## src/rtl/zoom_in_if.sv

```systemverilog
// Pixel-stream bundle between the VGA timing side, the source frame
// memory and the zoom engine.
interface zoom_in_if #(
   parameter int IMG_WIDTH  = 160,
   parameter int IMG_HEIGHT = 120,
   parameter int DATA_WIDTH = 8
);
   localparam int XW = $clog2(IMG_WIDTH);
   localparam int YW = $clog2(IMG_HEIGHT);

   logic                  flow_enabled;
   logic                  algorithm_select;
   logic [1:0]            k;
   logic [9:0]            x_vga;
   logic [9:0]            y_vga;
   logic [XW-1:0]         mem_x_addr;
   logic [YW-1:0]         mem_y_addr;
   logic [DATA_WIDTH-1:0] mem_pixel_in;
   logic [DATA_WIDTH-1:0] pixel_out;
   logic                  pixel_valid;

   modport master (
      output flow_enabled, algorithm_select, k, x_vga, y_vga,
      output mem_pixel_in,
      input  mem_x_addr, mem_y_addr, pixel_out, pixel_valid
   );

   modport slave (
      input  flow_enabled, algorithm_select, k, x_vga, y_vga,
      input  mem_pixel_in,
      output mem_x_addr, mem_y_addr, pixel_out, pixel_valid
   );
endinterface

```

## src/rtl/zoom_in.sv

```systemverilog
// 2^k image upscaler: pixel replication, or bilinear interpolation
// built from four sequential reads of a 2-cycle-latency frame memory.
module zoom_in #(
   parameter int IMG_WIDTH  = 160,
   parameter int IMG_HEIGHT = 120,
   parameter int DATA_WIDTH = 8
) (
   input  logic       clk,
   input  logic       reset,
   zoom_in_if.slave   bus
);
   localparam int XW   = $clog2(IMG_WIDTH);
   localparam int YW   = $clog2(IMG_HEIGHT);
   localparam int ACCW = DATA_WIDTH + 7;
   localparam logic [9:0] XMAX = 10'(IMG_WIDTH - 1);
   localparam logic [9:0] YMAX = 10'(IMG_HEIGHT - 1);

   typedef enum logic [1:0] {IDLE, FETCH, DRAIN, CALC} state_t;

   state_t                state_q;
   logic                  lock_valid_q;
   logic [9:0]            lx_q, ly_q;
   logic [XW-1:0]         sx_q;
   logic [YW-1:0]         sy_q;
   logic [2:0]            fx_q, fy_q;
   logic [1:0]            k_q;
   logic [1:0]            idx_q;
   logic [ACCW-1:0]       acc_q;
   logic                  rv1_q, rv2_q, fe1_q, fe2_q;
   logic                  bv1_q, bv2_q;
   logic [1:0]            bi1_q, bi2_q;
   logic [XW-1:0]         mx_q;
   logic [YW-1:0]         my_q;
   logic [DATA_WIDTH-1:0] pix_q;
   logic                  valid_q;

   logic                  bil, trig, abort;
   logic [9:0]            xs, ys;
   logic [XW-1:0]         sx_d, x1, ax;
   logic [YW-1:0]         sy_d, y1, ay;
   logic [2:0]            fmask, fx_d, fy_d;
   logic [3:0]            wfull, wx, wy;
   logic [7:0]            wgt;
   logic [ACCW-1:0]       acc_d;
   logic [2:0]            sh;
   logic [ACCW:0]         rsum;
   logic [DATA_WIDTH-1:0] rnd;

   always_comb begin
      bil   = bus.algorithm_select && (bus.k != 2'd0);
      xs    = bus.x_vga >> bus.k;
      ys    = bus.y_vga >> bus.k;
      sx_d  = (xs > XMAX) ? XMAX[XW-1:0] : xs[XW-1:0];
      sy_d  = (ys > YMAX) ? YMAX[YW-1:0] : ys[YW-1:0];
      fmask = (3'd1 << bus.k) - 3'd1;
      fx_d  = bus.x_vga[2:0] & fmask;
      fy_d  = bus.y_vga[2:0] & fmask;
      trig  = bil && bus.flow_enabled &&
              (!lock_valid_q || bus.x_vga != lx_q || bus.y_vga != ly_q);
      abort = (state_q != IDLE) && (!bil || bus.k != k_q);
      x1    = (sx_q == XMAX[XW-1:0]) ? sx_q : sx_q + 1'b1;
      y1    = (sy_q == YMAX[YW-1:0]) ? sy_q : sy_q + 1'b1;
      ax    = idx_q[0] ? x1 : sx_q;
      ay    = idx_q[1] ? y1 : sy_q;
      // weight for the sample whose data is arriving this cycle
      wfull = 4'd1 << k_q;
      wx    = bi2_q[0] ? {1'b0, fx_q} : wfull - {1'b0, fx_q};
      wy    = bi2_q[1] ? {1'b0, fy_q} : wfull - {1'b0, fy_q};
      wgt   = {4'd0, wx} * {4'd0, wy};
      acc_d = acc_q + ACCW'(bus.mem_pixel_in) * ACCW'(wgt);
      sh    = {k_q, 1'b0};
      rsum  = {1'b0, acc_q} + ((ACCW+1)'(1) << (sh - 3'd1));
      rnd   = DATA_WIDTH'(rsum >> sh);
   end

   always_ff @(posedge clk) begin
      if (reset) begin
         state_q      <= IDLE;
         lock_valid_q <= 1'b0;
         lx_q         <= '0;
         ly_q         <= '0;
         sx_q         <= '0;
         sy_q         <= '0;
         fx_q         <= '0;
         fy_q         <= '0;
         k_q          <= '0;
         idx_q        <= '0;
         acc_q        <= '0;
         rv1_q        <= 1'b0;
         rv2_q        <= 1'b0;
         fe1_q        <= 1'b0;
         fe2_q        <= 1'b0;
         bv1_q        <= 1'b0;
         bv2_q        <= 1'b0;
         bi1_q        <= '0;
         bi2_q        <= '0;
         mx_q         <= '0;
         my_q         <= '0;
         pix_q        <= '0;
         valid_q      <= 1'b0;
      end else begin
         rv1_q   <= !bil;
         rv2_q   <= rv1_q;
         fe1_q   <= bus.flow_enabled;
         fe2_q   <= fe1_q;
         bv1_q   <= 1'b0;
         bi1_q   <= idx_q;
         bv2_q   <= bv1_q;
         bi2_q   <= bi1_q;
         valid_q <= 1'b0;
         if (rv2_q) begin
            pix_q   <= bus.mem_pixel_in;
            valid_q <= fe2_q;
         end
         if (bv2_q) acc_q <= acc_d;
         if (!bil) begin
            mx_q <= sx_d;
            my_q <= sy_d;
         end
         if (abort) begin
            state_q      <= IDLE;
            lock_valid_q <= 1'b0;
            bv2_q        <= 1'b0;
         end else begin
            unique case (state_q)
               IDLE: if (trig) begin
                  lock_valid_q <= 1'b1;
                  lx_q         <= bus.x_vga;
                  ly_q         <= bus.y_vga;
                  sx_q         <= sx_d;
                  sy_q         <= sy_d;
                  fx_q         <= fx_d;
                  fy_q         <= fy_d;
                  k_q          <= bus.k;
                  acc_q        <= '0;
                  idx_q        <= '0;
                  state_q      <= FETCH;
               end
               FETCH: begin
                  mx_q  <= ax;
                  my_q  <= ay;
                  bv1_q <= 1'b1;
                  idx_q <= idx_q + 2'd1;
                  if (idx_q == 2'd3) state_q <= DRAIN;
               end
               DRAIN: begin
                  idx_q <= idx_q + 2'd1;
                  if (idx_q == 2'd1) state_q <= CALC;
               end
               CALC: begin
                  pix_q   <= rnd;
                  valid_q <= 1'b1;
                  state_q <= IDLE;
               end
               default: state_q <= IDLE;
            endcase
         end
      end
   end

   assign bus.mem_x_addr  = mx_q;
   assign bus.mem_y_addr  = my_q;
   assign bus.pixel_out   = pix_q;
   assign bus.pixel_valid = valid_q;
endmodule

```

## src/flat_wrapper.sv

```systemverilog
// flat-port wrapper written by rule: the top's interface ports become plain ports
module zoom_in_flat 
#(
   parameter int IMG_WIDTH  = 160,
   parameter int IMG_HEIGHT = 120,
   parameter int DATA_WIDTH = 8
)
  (clk, reset, bus_flow_enabled, bus_algorithm_select, bus_k, bus_x_vga, bus_y_vga, bus_mem_pixel_in, bus_mem_x_addr, bus_mem_y_addr, bus_pixel_out, bus_pixel_valid);
  zoom_in_if #(.IMG_WIDTH(IMG_WIDTH), .IMG_HEIGHT(IMG_HEIGHT), .DATA_WIDTH(DATA_WIDTH)) bus_i ();
  input  logic clk;
  input  logic reset;
  input wire logic [$bits(bus_i.flow_enabled)-1:0] bus_flow_enabled;
  input wire logic [$bits(bus_i.algorithm_select)-1:0] bus_algorithm_select;
  input wire logic [$bits(bus_i.k)-1:0] bus_k;
  input wire logic [$bits(bus_i.x_vga)-1:0] bus_x_vga;
  input wire logic [$bits(bus_i.y_vga)-1:0] bus_y_vga;
  input wire logic [$bits(bus_i.mem_pixel_in)-1:0] bus_mem_pixel_in;
  output wire logic [$bits(bus_i.mem_x_addr)-1:0] bus_mem_x_addr;
  output wire logic [$bits(bus_i.mem_y_addr)-1:0] bus_mem_y_addr;
  output wire logic [$bits(bus_i.pixel_out)-1:0] bus_pixel_out;
  output wire logic [$bits(bus_i.pixel_valid)-1:0] bus_pixel_valid;
  assign bus_i.flow_enabled = bus_flow_enabled;
  assign bus_i.algorithm_select = bus_algorithm_select;
  assign bus_i.k = bus_k;
  assign bus_i.x_vga = bus_x_vga;
  assign bus_i.y_vga = bus_y_vga;
  assign bus_i.mem_pixel_in = bus_mem_pixel_in;
  assign bus_mem_x_addr = bus_i.mem_x_addr;
  assign bus_mem_y_addr = bus_i.mem_y_addr;
  assign bus_pixel_out = bus_i.pixel_out;
  assign bus_pixel_valid = bus_i.pixel_valid;
  zoom_in #(.IMG_WIDTH(IMG_WIDTH), .IMG_HEIGHT(IMG_HEIGHT), .DATA_WIDTH(DATA_WIDTH)) u_core (.clk(clk), .reset(reset), .bus(bus_i));
endmodule
```

## config.mk

```make
export PLATFORM = asap7
export DESIGN_NAME = zoom_in_flat
export DESIGN_NICKNAME = d
export VERILOG_FILES = /design/src/rtl/zoom_in_if.sv /design/src/rtl/zoom_in.sv /design/src/flat_wrapper.sv
export SDC_FILE = /design/constraint.sdc
export NUM_CORES = 1
export LEC_CHECK = 0
export ABC_AREA = 1
export ABC_CLOCK_PERIOD_IN_PS = 1250
export CELL_PAD_IN_SITES_DETAIL_PLACEMENT = 2
export CELL_PAD_IN_SITES_GLOBAL_PLACEMENT = 2
export CORE_ASPECT_RATIO = 1.2
export CORE_MARGIN = 1.2
export CORE_UTILIZATION = 38
export CORNER = TC
export CTS_CLUSTER_SIZE = 12
export DETAILED_ROUTE_END_ITERATION = 8
export DONT_BUFFER_PORTS = 1
export GPL_TIMING_DRIVEN = 0
export PLACE_DENSITY_LB_ADDON = 0.1
export SYNTH_ARGS = -nofsm -noshare
export SYNTH_HDL_FRONTEND = slang
export SYNTH_SLANG_ARGS = --single-unit
```

## constraint.sdc

```tcl
# times in ps, capacitances in fF
create_clock -name clk -period 1250 [get_ports clk]
set_input_delay 250 -clock clk [delete_from_list [all_inputs] [get_ports clk]]
set_output_delay 250 -clock clk [all_outputs]
set_load 2 [all_outputs]
```

### Word level (Yosys, flattened, before mapping)

Cells that the tools add are included.

* bits in registers: 97
* bits of input ports: 34
* output and inout port bits: 24
* word-level logic and storage cells: 108

* $add $sub $neg: 9
* $mul: 2
* order comparisons: 2
* equal/unequal tests: 13
* shift-type cells: 6
* multiplexer cells: 31
* bitwise operators: 3
* reductions and logical operators: 19

Operators with widths (number)
* 2-to-1 mux 8 bit: 9
* 2-to-1 mux 15 bit: 4
* 2-to-1 mux 7 bit: 6
* inequality test 10 bit: 2
* right shift 10 x 2 -> 10 bit: 2
* adder 15 x 16 -> 16 bit: 1
* << shifter 1 x 3 -> 16 bit (first input constant): 1
* right shift 16 x 3 -> 8 bit: 1
* adder 15 bit: 1
* multiplier 8 x 8 -> 15 bit: 1
* > comparator 10 x 7 -> 1 bit (second input constant): 1
* > comparator 10 x 8 -> 1 bit (second input constant): 1
* AND reduction 3 bit: 3
* adder 8 x 1 -> 8 bit (second input constant): 1
* == test 8 bit (second input constant): 1
* multiplier 4 x 4 -> 8 bit: 1
* 2-to-1 mux 2 bit: 4
* 2-to-1 mux 4 bit: 2
* one-hot mux 2 bit (4 select lines): 1
* subtractor 4 x 3 -> 4 bit: 2
* adder 7 x 1 -> 7 bit (second input constant): 1
* == test 7 bit (second input constant): 1
* AND 3 bit: 2
* == test 2 bit (second input constant): 3
* other kinds (17): 33

### Depth between registers and ports, before layout

Gate-level depths: netlist (run 1).

* word-level depth: 10
* mapped depth: 40
* mapped depth without buffers: 38

### Least setup slack after synthesis (run 1)

Ideal clock, no wire load.

* path kind: reg2reg
* from: register u_core.k_q[1]
* to: register u_core.acc_q[13]
* library setup time: 20.6 ps
* data arrival time: 1231.2 ps
* data required time: 1229.4 ps
* path slack: -1.8 ps
* stages on the path, launching flop included: 38
* path buffers: 2
* clock period less this slack: 1251.8 ps
* cells stage by stage: DFFHQNx1 BUFx12f INVx6 BUFx3 NOR2x1 FAx1 OR2x2 OA21x2 INVx1 NAND2x1 OAI21x1 NAND2x1 XOR2x2 FAx1 INVx1 FAx1 NOR2x1 AND3x1 [2 not listed] INVx1 FAx1 OR3x1 FAx1 INVx1 FAx1 FAx1 INVx1 OA21x2 OA21x2 AO221x1 NAND2x1 AO22x1 XOR2x2 INVx1 XOR2x2 AOI21x1 AOI21x1

* word-level cells in the longest chain between the ends: 10
* elaborated cells between the ends (all ways): 15
* those cells by class: 3 x add/sub; 2 x mul; 1 x eq/ne; 1 x shift; 6 x mux; 2 x reduce/logical

Ends and longest elaborated chain
* start, declared: line zoom_in.sv:26 `logic [1:0] k_q;`
* start signal, assigned: line zoom_in.sv:134 `k_q <= bus.k;`
* << shifter 1 x 2 -> 4 bit: line zoom_in.sv:66 `wfull = 4'd1 << k_q;`
* subtractor 4 x 3 -> 4 bit (on tied branches): line zoom_in.sv:67, zoom_in.sv:68
* 2-to-1 mux 4 bit (on tied branches): line zoom_in.sv:67, zoom_in.sv:68
* multiplier 4 x 4 -> 8 bit: line zoom_in.sv:69 `wgt = {4'd0, wx} * {4'd0, wy};`
* multiplier 8 x 8 -> 15 bit: line zoom_in.sv:70 `acc_d = acc_q + ACCW'(bus.mem_pixel_in) * ACCW'(wgt);`
* adder 15 bit: line zoom_in.sv:70
* 2-to-1 mux 15 bit: line zoom_in.sv:115 `if (bv2_q) acc_q <= acc_d;`
* 2-to-1 mux 15 bit: line zoom_in.sv:126 `IDLE: if (trig) begin`
* 2-to-1 mux 15 bit: line zoom_in.sv:125 `unique case (state_q)`
* 2-to-1 mux 15 bit (*): line zoom_in.sv:120 `if (abort) begin`
* end signal, assigned: line zoom_in.sv:88 `acc_q <= '0;`
* end signal, assigned: line zoom_in.sv:115
* end signal, assigned: line zoom_in.sv:135 `acc_q <= '0;`
* end, declared: line zoom_in.sv:28 `logic [ACCW-1:0] acc_q;`

Every way passes the cells marked *; elsewhere a longest branch is shown, timed or not.
A chain may end at the register's enable or synchronous reset.

### Worst setup path in the final report (run 1)

Ends and elaborated chain as after synthesis.

==> flow_summary_export.csv, run 1 <==
group,metric,value,unit
drt,via_per_inst,6.96,
setup_path,arrival,1229,ps
logic_synthesis,synth_top_cell_by_area,"DFFHQNx1",
sta,min_period_over_period,93.7,%
sta,tns,0,ps
setup_path,path_max_fanout,10,
setup_path,crit_path_max_incr_delay,69,ps
logic_synthesis,synth.area.top_cells,"DFFHQNx1 22%, FAx1 8.5%, NAND2x1 7.1%",
layout,fillers,2211,
logic_synthesis,ys.flop_type,"DFFHQNx1",
setup_path,crit_top_cell,"FAx1",
drt,firstDrtPassIters,4,
logic_synthesis,synthesis.area,130,µm²
drt,vias,9107,
floorplan,dieArea,438,µm²
sta,period_minus_slack,1171,ps
clock_tree,cts_max_level,3,
layout,drive_above_1_share,31.4,%
sta,slew_violations,0,
sta,tightest_slew,103,ps
logic_synthesis,netlist_instances,1129,
clock_tree,ctsHoldBuffers,0,
power_and_ir_drop,p_int,0.000204,W
power_and_ir_drop,combPwrFrac,43.2,%
sta,max_slew_margin,67.7,%
power_and_ir_drop,p_sw,0.000115,W
placement,gp_congestion,0.544,
clock_tree,cts_buffer_depth,2,
drt,drt-total-wl,3320,µm
sta,finalSetupViolCount,0,
logic_synthesis,ys_types,40,
logic_synthesis,yosysTopAreaCellShare,21.5,%
grt,grtUsageTotal,9.51,%
floorplan,core_area,337,µm²
floorplan,start_util,38.7,%
clock_tree,cts_tree,"done",
power_and_ir_drop,p_per_area,2290,nW/µm²
setup_path,worst_setup_path_start_kind,"flop",
sta,fmax,0.854,GHz
setup_path,cp_slowest_cell,"FAx1",
clock_tree,clkLatencyLatePin,71,ps
power_and_ir_drop,pwr-share-seq,31.3,%
drt,drt_iter0_drc,136,
layout,areaGrowthSynthToFinish,6.73,%
setup_path,path_delay_family,"adder cells",
clock_tree,clk_pin_slew_worst_paths,30,ps
setup_path,critical_path_class,"flop to flop",
floorplan,rows,74,
placement,place_area,135,µm²
clock_tree,cts-root-buf,"BUFx4",
power_and_ir_drop,sw_frac_of_total,36.0,%
setup_path,r2r_slack,79,ps
flow_run,max_cap_viol_count,0,
logic_synthesis,ys_seq_elements,96,
power_and_ir_drop,vdd_drop_max,0.835,mV
floorplan,fp.dieH,22.7,µm
grt,grt_pass1_vias,9284,
status,status,"finished, final reports clean",
clock_tree,clkSinkCount,96,
grt,grt.overflow.total,0,
logic_synthesis,yosys_warnings,1,
logic_synthesis,syn_avg_cell_area,0.115,µm²
layout,final_area,139,µm²
grt,grt_pass1_wl,5120,µm
floorplan,die_w,19.3,µm
placement,hpwlAfterDp,2760,µm
drt,post-route-drc-count,0,
logic_synthesis,ys_seq_area_share,21.5,%
sta,skew,6.08,ps
power_and_ir_drop,pwr-share-clk,25.4,%
logic_synthesis,synth.net_count,1217,
setup_path,path_buf_inv,10,
grt,grt_max_degree,16,
setup_path,crit_required,1308,ps
power_and_ir_drop,power.leakage,126,nW
sta,rsz0062_at_grt,"no",
setup_path,crit_path_end_kind,"flop",
logic_synthesis,async_flop_share,0,%
sta,hold_ws,48.9,ps
layout,num-nets-final,1244,
sta,hold_viol_final,0,
floorplan,boundaryPins,58,
hold_path,min_path_type,"flop to flop",
drt,wl_per_cell,2.54,µm
drt,ant_nets,0,
clock_tree,cts_inserted_buffers,9,
placement,port_buffers,0,
layout,diodes,0,
## power by group through the flow
stage	registers [W]	clock network, W	logic [W]
finish	0.0000997	0.0000810	0.000138
global route	0.000100	0.0000843	0.000146
CTS	0.0000998	0.0000819	0.000138
detailed placement	0.000104	0	0.000136
global placement	0.000104	0	0.000136
floorplan	0.000103	0	0.000122
## per-stage QoR
stage / setup WS (ps) / instances / power, W / utilization (%)
3_3_place_gp: -126 / 1277 / 0.000239 / 40.0
5_1_grt: 11.8 / 1309 / 0.000330 / 41.3
4_1_cts: 4.58 / 1299 / 0.000320 / 41.0
6_report: 79.0 / 1309 / 0.000318 / 41.3
3_5_place_dp: -133 / 1277 / 0.000239 / 40.0
2_1_floorplan: 2.05 / 1129 / 0.000225 / -
## layer usage
| metal | track usage [%] | vias to the layer above | wire, µm |
|---|---|---|---|
| M1 | - | 3569 | - |
| M5 | 1.87 | 0 | 70 |
| M4 | 2.38 | 52 | 157 |
| M7 | 0 | - | 0 |
| M2 | 18.2 | 5254 | 1200 |
| M6 | 0 | 0 | 0 |
| M3 | 22.9 | 232 | 1900 |
## what timing repair did
| item | in CTS | in global routing |
|---|---|---|
| setup buffers | 6 | 10 |
| endpoints found under the setup margin | 7 | 2 |
| pin swaps | 5 | 4 |
| gates resized for setup | 0 | 2 |
## final timing paths
path                                      start                to  cells after the start
worst max-delay path              u_core.k_q[1]  u_core.acc_q[13]                     38
worst min-delay path            u_core.bi1_q[0]   u_core.bi2_q[0]                      1
worst max register to register    u_core.k_q[1]  u_core.acc_q[13]                     38
worst min register to register  u_core.bi1_q[0]   u_core.bi2_q[0]                      1
## flip-flops by register name (all words and copies together) (netlist names), 2 cells and up
| register | cells |
|---|---|
| u_core.lx_q | 10 |
| u_core.bi2_q | 2 |
| u_core.bus.mem_x_addr | 8 |
| u_core.bus.pixel_out | 8 |
| u_core.fy_q | 3 |
| u_core.sx_q | 8 |
| u_core.bi1_q | 2 |
| u_core.bus.mem_y_addr | 7 |
| u_core.state_q | 2 |
| u_core.sy_q | 7 |
| u_core.idx_q | 2 |
| u_core.ly_q | 10 |
| u_core.acc_q | 14 |
| u_core.fx_q | 3 |
| u_core.k_q | 2 |
## kinds of logic (layout without fill, tap and decap cells)
kind of cell,after synthesis,after routing,share of synthesized area (%)
AOI/OAI and AO/OA,300,300,25.4
xor gates and xnor gates,76,76,9.36
adders and majority gates,59,59,8.97
buffers and inverters,253,285,10.0
DFF,96,96,21.5
and+or+nand+nor,345,345,24.8
## cell usage after synthesis (all sizes together), types with 2 or more instances
cell	n
AO221	7
MAJ	5
NOR2	89
NOR3	5
AO21	73
OA21	54
AOI221	2
OAI21	39
AO32	13
AND4	2
OR5	3
AOI211	7
XNOR2	29
OR2	5
AOI21	51
OR4	2
FA	54
XOR2	47
OR3	15
INV	205
AND2	76
NAND3	10
AND3	25
OA211	45
BUF	48
DFFHQN	96
NAND2	112
AO22	7
## cell type report
| class | instances | area [µm²] | area share, % |
|---|---|---|---|
| Inverter | 205 | 9.17 | 6.60 |
| Multi-Input combinational cell | 780 | 89.3 | 64.2 |
| Sequential cell | 96 | 28.0 | 20.1 |
| Timing Repair Buffer | 16 | 1.40 | 1.01 |
| Buffer | 48 | 3.86 | 2.78 |
| Clock buffer | 16 | 2.93 | 2.11 |
| Tap cell | 148 | 4.32 | 3.11 |
## layout by cell type (no fill, tap or decap), types with 47 or more instances in the layout
| master | instances |
|---|---|
| NOR2x1 | 81 |
| AOI21x1 | 51 |
| XOR2x2 | 47 |
| FAx1 | 54 |
| OA21x2 | 54 |
| INVx1 | 196 |
| NAND2x1 | 105 |
| AND2x2 | 75 |
| DFFHQNx1 | 96 |
| AO21x1 | 73 |
No activity file was read; power rests on OpenSTA's default activity.
==> run 2: changes to the inputs <==
CELL_PAD_IN_SITES_DETAIL_PLACEMENT = default   (was 2)
CELL_PAD_IN_SITES_GLOBAL_PLACEMENT = default   (was 2)
CORE_UTILIZATION = 47   (was 38)
PLACE_DENSITY = 0.67   (was default)
PLACE_DENSITY_LB_ADDON = default   (was 0.1)
==> run 2 against run 1 <==
  * Cell area is 1.2% lower
  * Clock power down 21%
  * Clock-buffer cell count is 5 lower
  * Critical path depth rose by 1
  * Critical path type unchanged
  * Critical endpoint unchanged
  * Largest cell class unchanged
==> flow_summary_export.csv, run 2 (same netlist as run 1, synthesis figures left out) <==
group,metric,value,unit
status,status,"finished, final reports clean",
floorplan,boundaryPins,58,
sta,rsz0062_at_grt,"no",
setup_path,rr_startpoint,"u_core.k_q[1]",
hold_path,hold_start,"u_core.bi1_q[1]",
sta,max_slew_margin,72.0,%
drt,post-route-drc-count,0,
clock_tree,cts_tree,"done",
sta,period_minus_slack,1188,ps
setup_path,arrival,1246,ps
grt,grtUsageTotal,9.01,%
clock_tree,cts_max_level,3,
layout,final_area,137,µm²
clock_tree,clkLatencyLatePin,69,ps
hold_path,min_path_type,"flop to flop",
layout,layout_commonest_cell,"INVx1",
placement,place_area,134,µm²
setup_path,critical_path_class,"flop to flop",
layout,diodes,0,
clock_tree,ctsHoldBuffers,0,
drt,drt_iter0_drc,159,
drt,ant_nets,0,
placement,gp_congestion,0.581,
sta,finalSetupViolCount,0,
floorplan,dieArea,363,µm²
setup_path,worst_setup_path_start_kind,"flop",
setup_path,crit_path_end_kind,"flop",
layout,final_cell_mix,"196 x INVx1, 105 x NAND2x1, 96 x DFFHQNx1",
clock_tree,cts-root-buf,"BUFx4",
sta,setup_slack,61.5,ps
drt,wl_per_cell,2.06,µm
layout,largest_register_ffs,14,
placement,port_buffers,0,
floorplan,rows,66,
sta,tightest_slew,89.5,ps
floorplan,fp.dieH,20.6,µm
grt,grt_pass1_wl,4250,µm
setup_path,crit_top_cell,"INVx1",
power_and_ir_drop,vdd_drop_max,0.808,mV
setup_path,cp_slowest_cell,"FAx1",
clock_tree,cts_inserted_buffers,9,
sta,hold_viol_final,0,
setup_path,path_max_fanout,10,
power_and_ir_drop,p_per_area,2170,nW/µm²
layout,areaGrowthSynthToFinish,5.49,%
layout,num-nets-final,1234,
sta,tns,0,ps
drt,vias,9036,
placement,pre_cts_ws,-101,ps
floorplan,start_util,48.3,%
sta,fmax,0.841,GHz
drt,via_per_inst,7.04,
grt,grt.overflow.total,0,
floorplan,core_area,269,µm²
layout,top_regs,"u_core.acc_q (14), u_core.lx_q (10), u_core.ly_q (10)",
setup_path,crit_path_max_incr_delay,70,ps
power_and_ir_drop,p_total,0.000299,W
setup_path,crit_required,1307,ps
layout,largest_register,"u_core.acc_q",
setup_path,r2r_slack,62,ps
flow_run,max_cap_viol_count,0,
floorplan,die_w,17.6,µm
grt,grt_pass1_vias,8493,
clock_tree,cts_buffer_depth,2,
setup_path,ff2ff_path_depth,39,
layout,drive_above_1_share,30.8,%
hold_path,hold_depth,1,
drt,drt-total-wl,2640,µm
power_and_ir_drop,power.leakage,123,nW
sta,skew,6.29,ps
setup_path,timing.rr.end,"u_core.acc_q[13]",
drt,firstDrtPassIters,4,
clock_tree,clkSinkCount,96,
placement,hpwlAfterDp,2210,µm
sta,slew_violations,0,
clock_tree,clk_pin_slew_worst_paths,31,ps
hold_path,min_to,"u_core.bi2_q[1]",
grt,grt_max_degree,19,
sta,min_period_over_period,95.1,%
run 2: power by group:
group          internal [W]  total [W]  leakage [nW]  switching (W)
sequential        0.0000964  0.0000996          21.4     0.00000324
clock             0.0000275  0.0000638          2.90      0.0000362
combinational     0.0000590   0.000135          98.5      0.0000761
total              0.000183   0.000299           123       0.000116
run 2: how the worst max path moves through the flow:
stage,end,depth (start not counted),start
floorplan,u_core.acc_q[13],37,u_core.k_q[1]
global placement,u_core.acc_q[13],37,u_core.k_q[1]
detailed placement,u_core.acc_q[13],37,u_core.k_q[1]
CTS,u_core.acc_q[13],39,u_core.k_q[1]
global route,u_core.acc_q[13],40,u_core.k_q[1]
finish,u_core.acc_q[13],39,u_core.k_q[1]
run 2: final cells by class:
cell class	count	area (µm²)
clock inverter	5	1.04
tap	132	3.85
sequential	96	28.0
timing repair buffer	6	0.583
fill	1483	132
clock buffer	11	1.56
buffer	48	3.86
multi-input combinational	780	89.3
inverter	205	9.17
run 2: critical path: cells and delay by family, from the launching register on:
kind	cells	cell delay [ps]
adders and majority gates	6	300
DFF	1	64
AOI/OAI and AO/OA	10	220
buffers and inverters	10	211
and+or+nand+nor	8	178
xor gates and xnor gates	5	192
run 2: repair_timing:
action	4_1_cts	5_1_grt
resized for setup	0	2
setup buffers	6	0
pin swaps	4	2
setup endpoints to repair	4	1
hold endpoints to repair	0	0
run 2: through the flow:
step	cells	hold WS [ps]	utilization, %
3_3_place_gp	1261	49.2	49.7
3_5_place_dp	1261	49.6	49.7
4_1_cts	1283	49.1	50.9
2_1_floorplan	1129	48.9	-
6_report	1283	49.0	51.0
5_1_grt	1283	50.3	51.0
run 2: routing by layer:
metal  part of all wire (%)  up-vias  wire length, µm  GRT usage (%)
M5                      1.6        2               42           1.42
M4                      8.7       47              230           2.50
M7                        0        -                0              0
M3                       53      413             1410           19.8
M2                       36     5023              960           19.6
M1                        -     3549                -              -
M6                        0        2                0              0
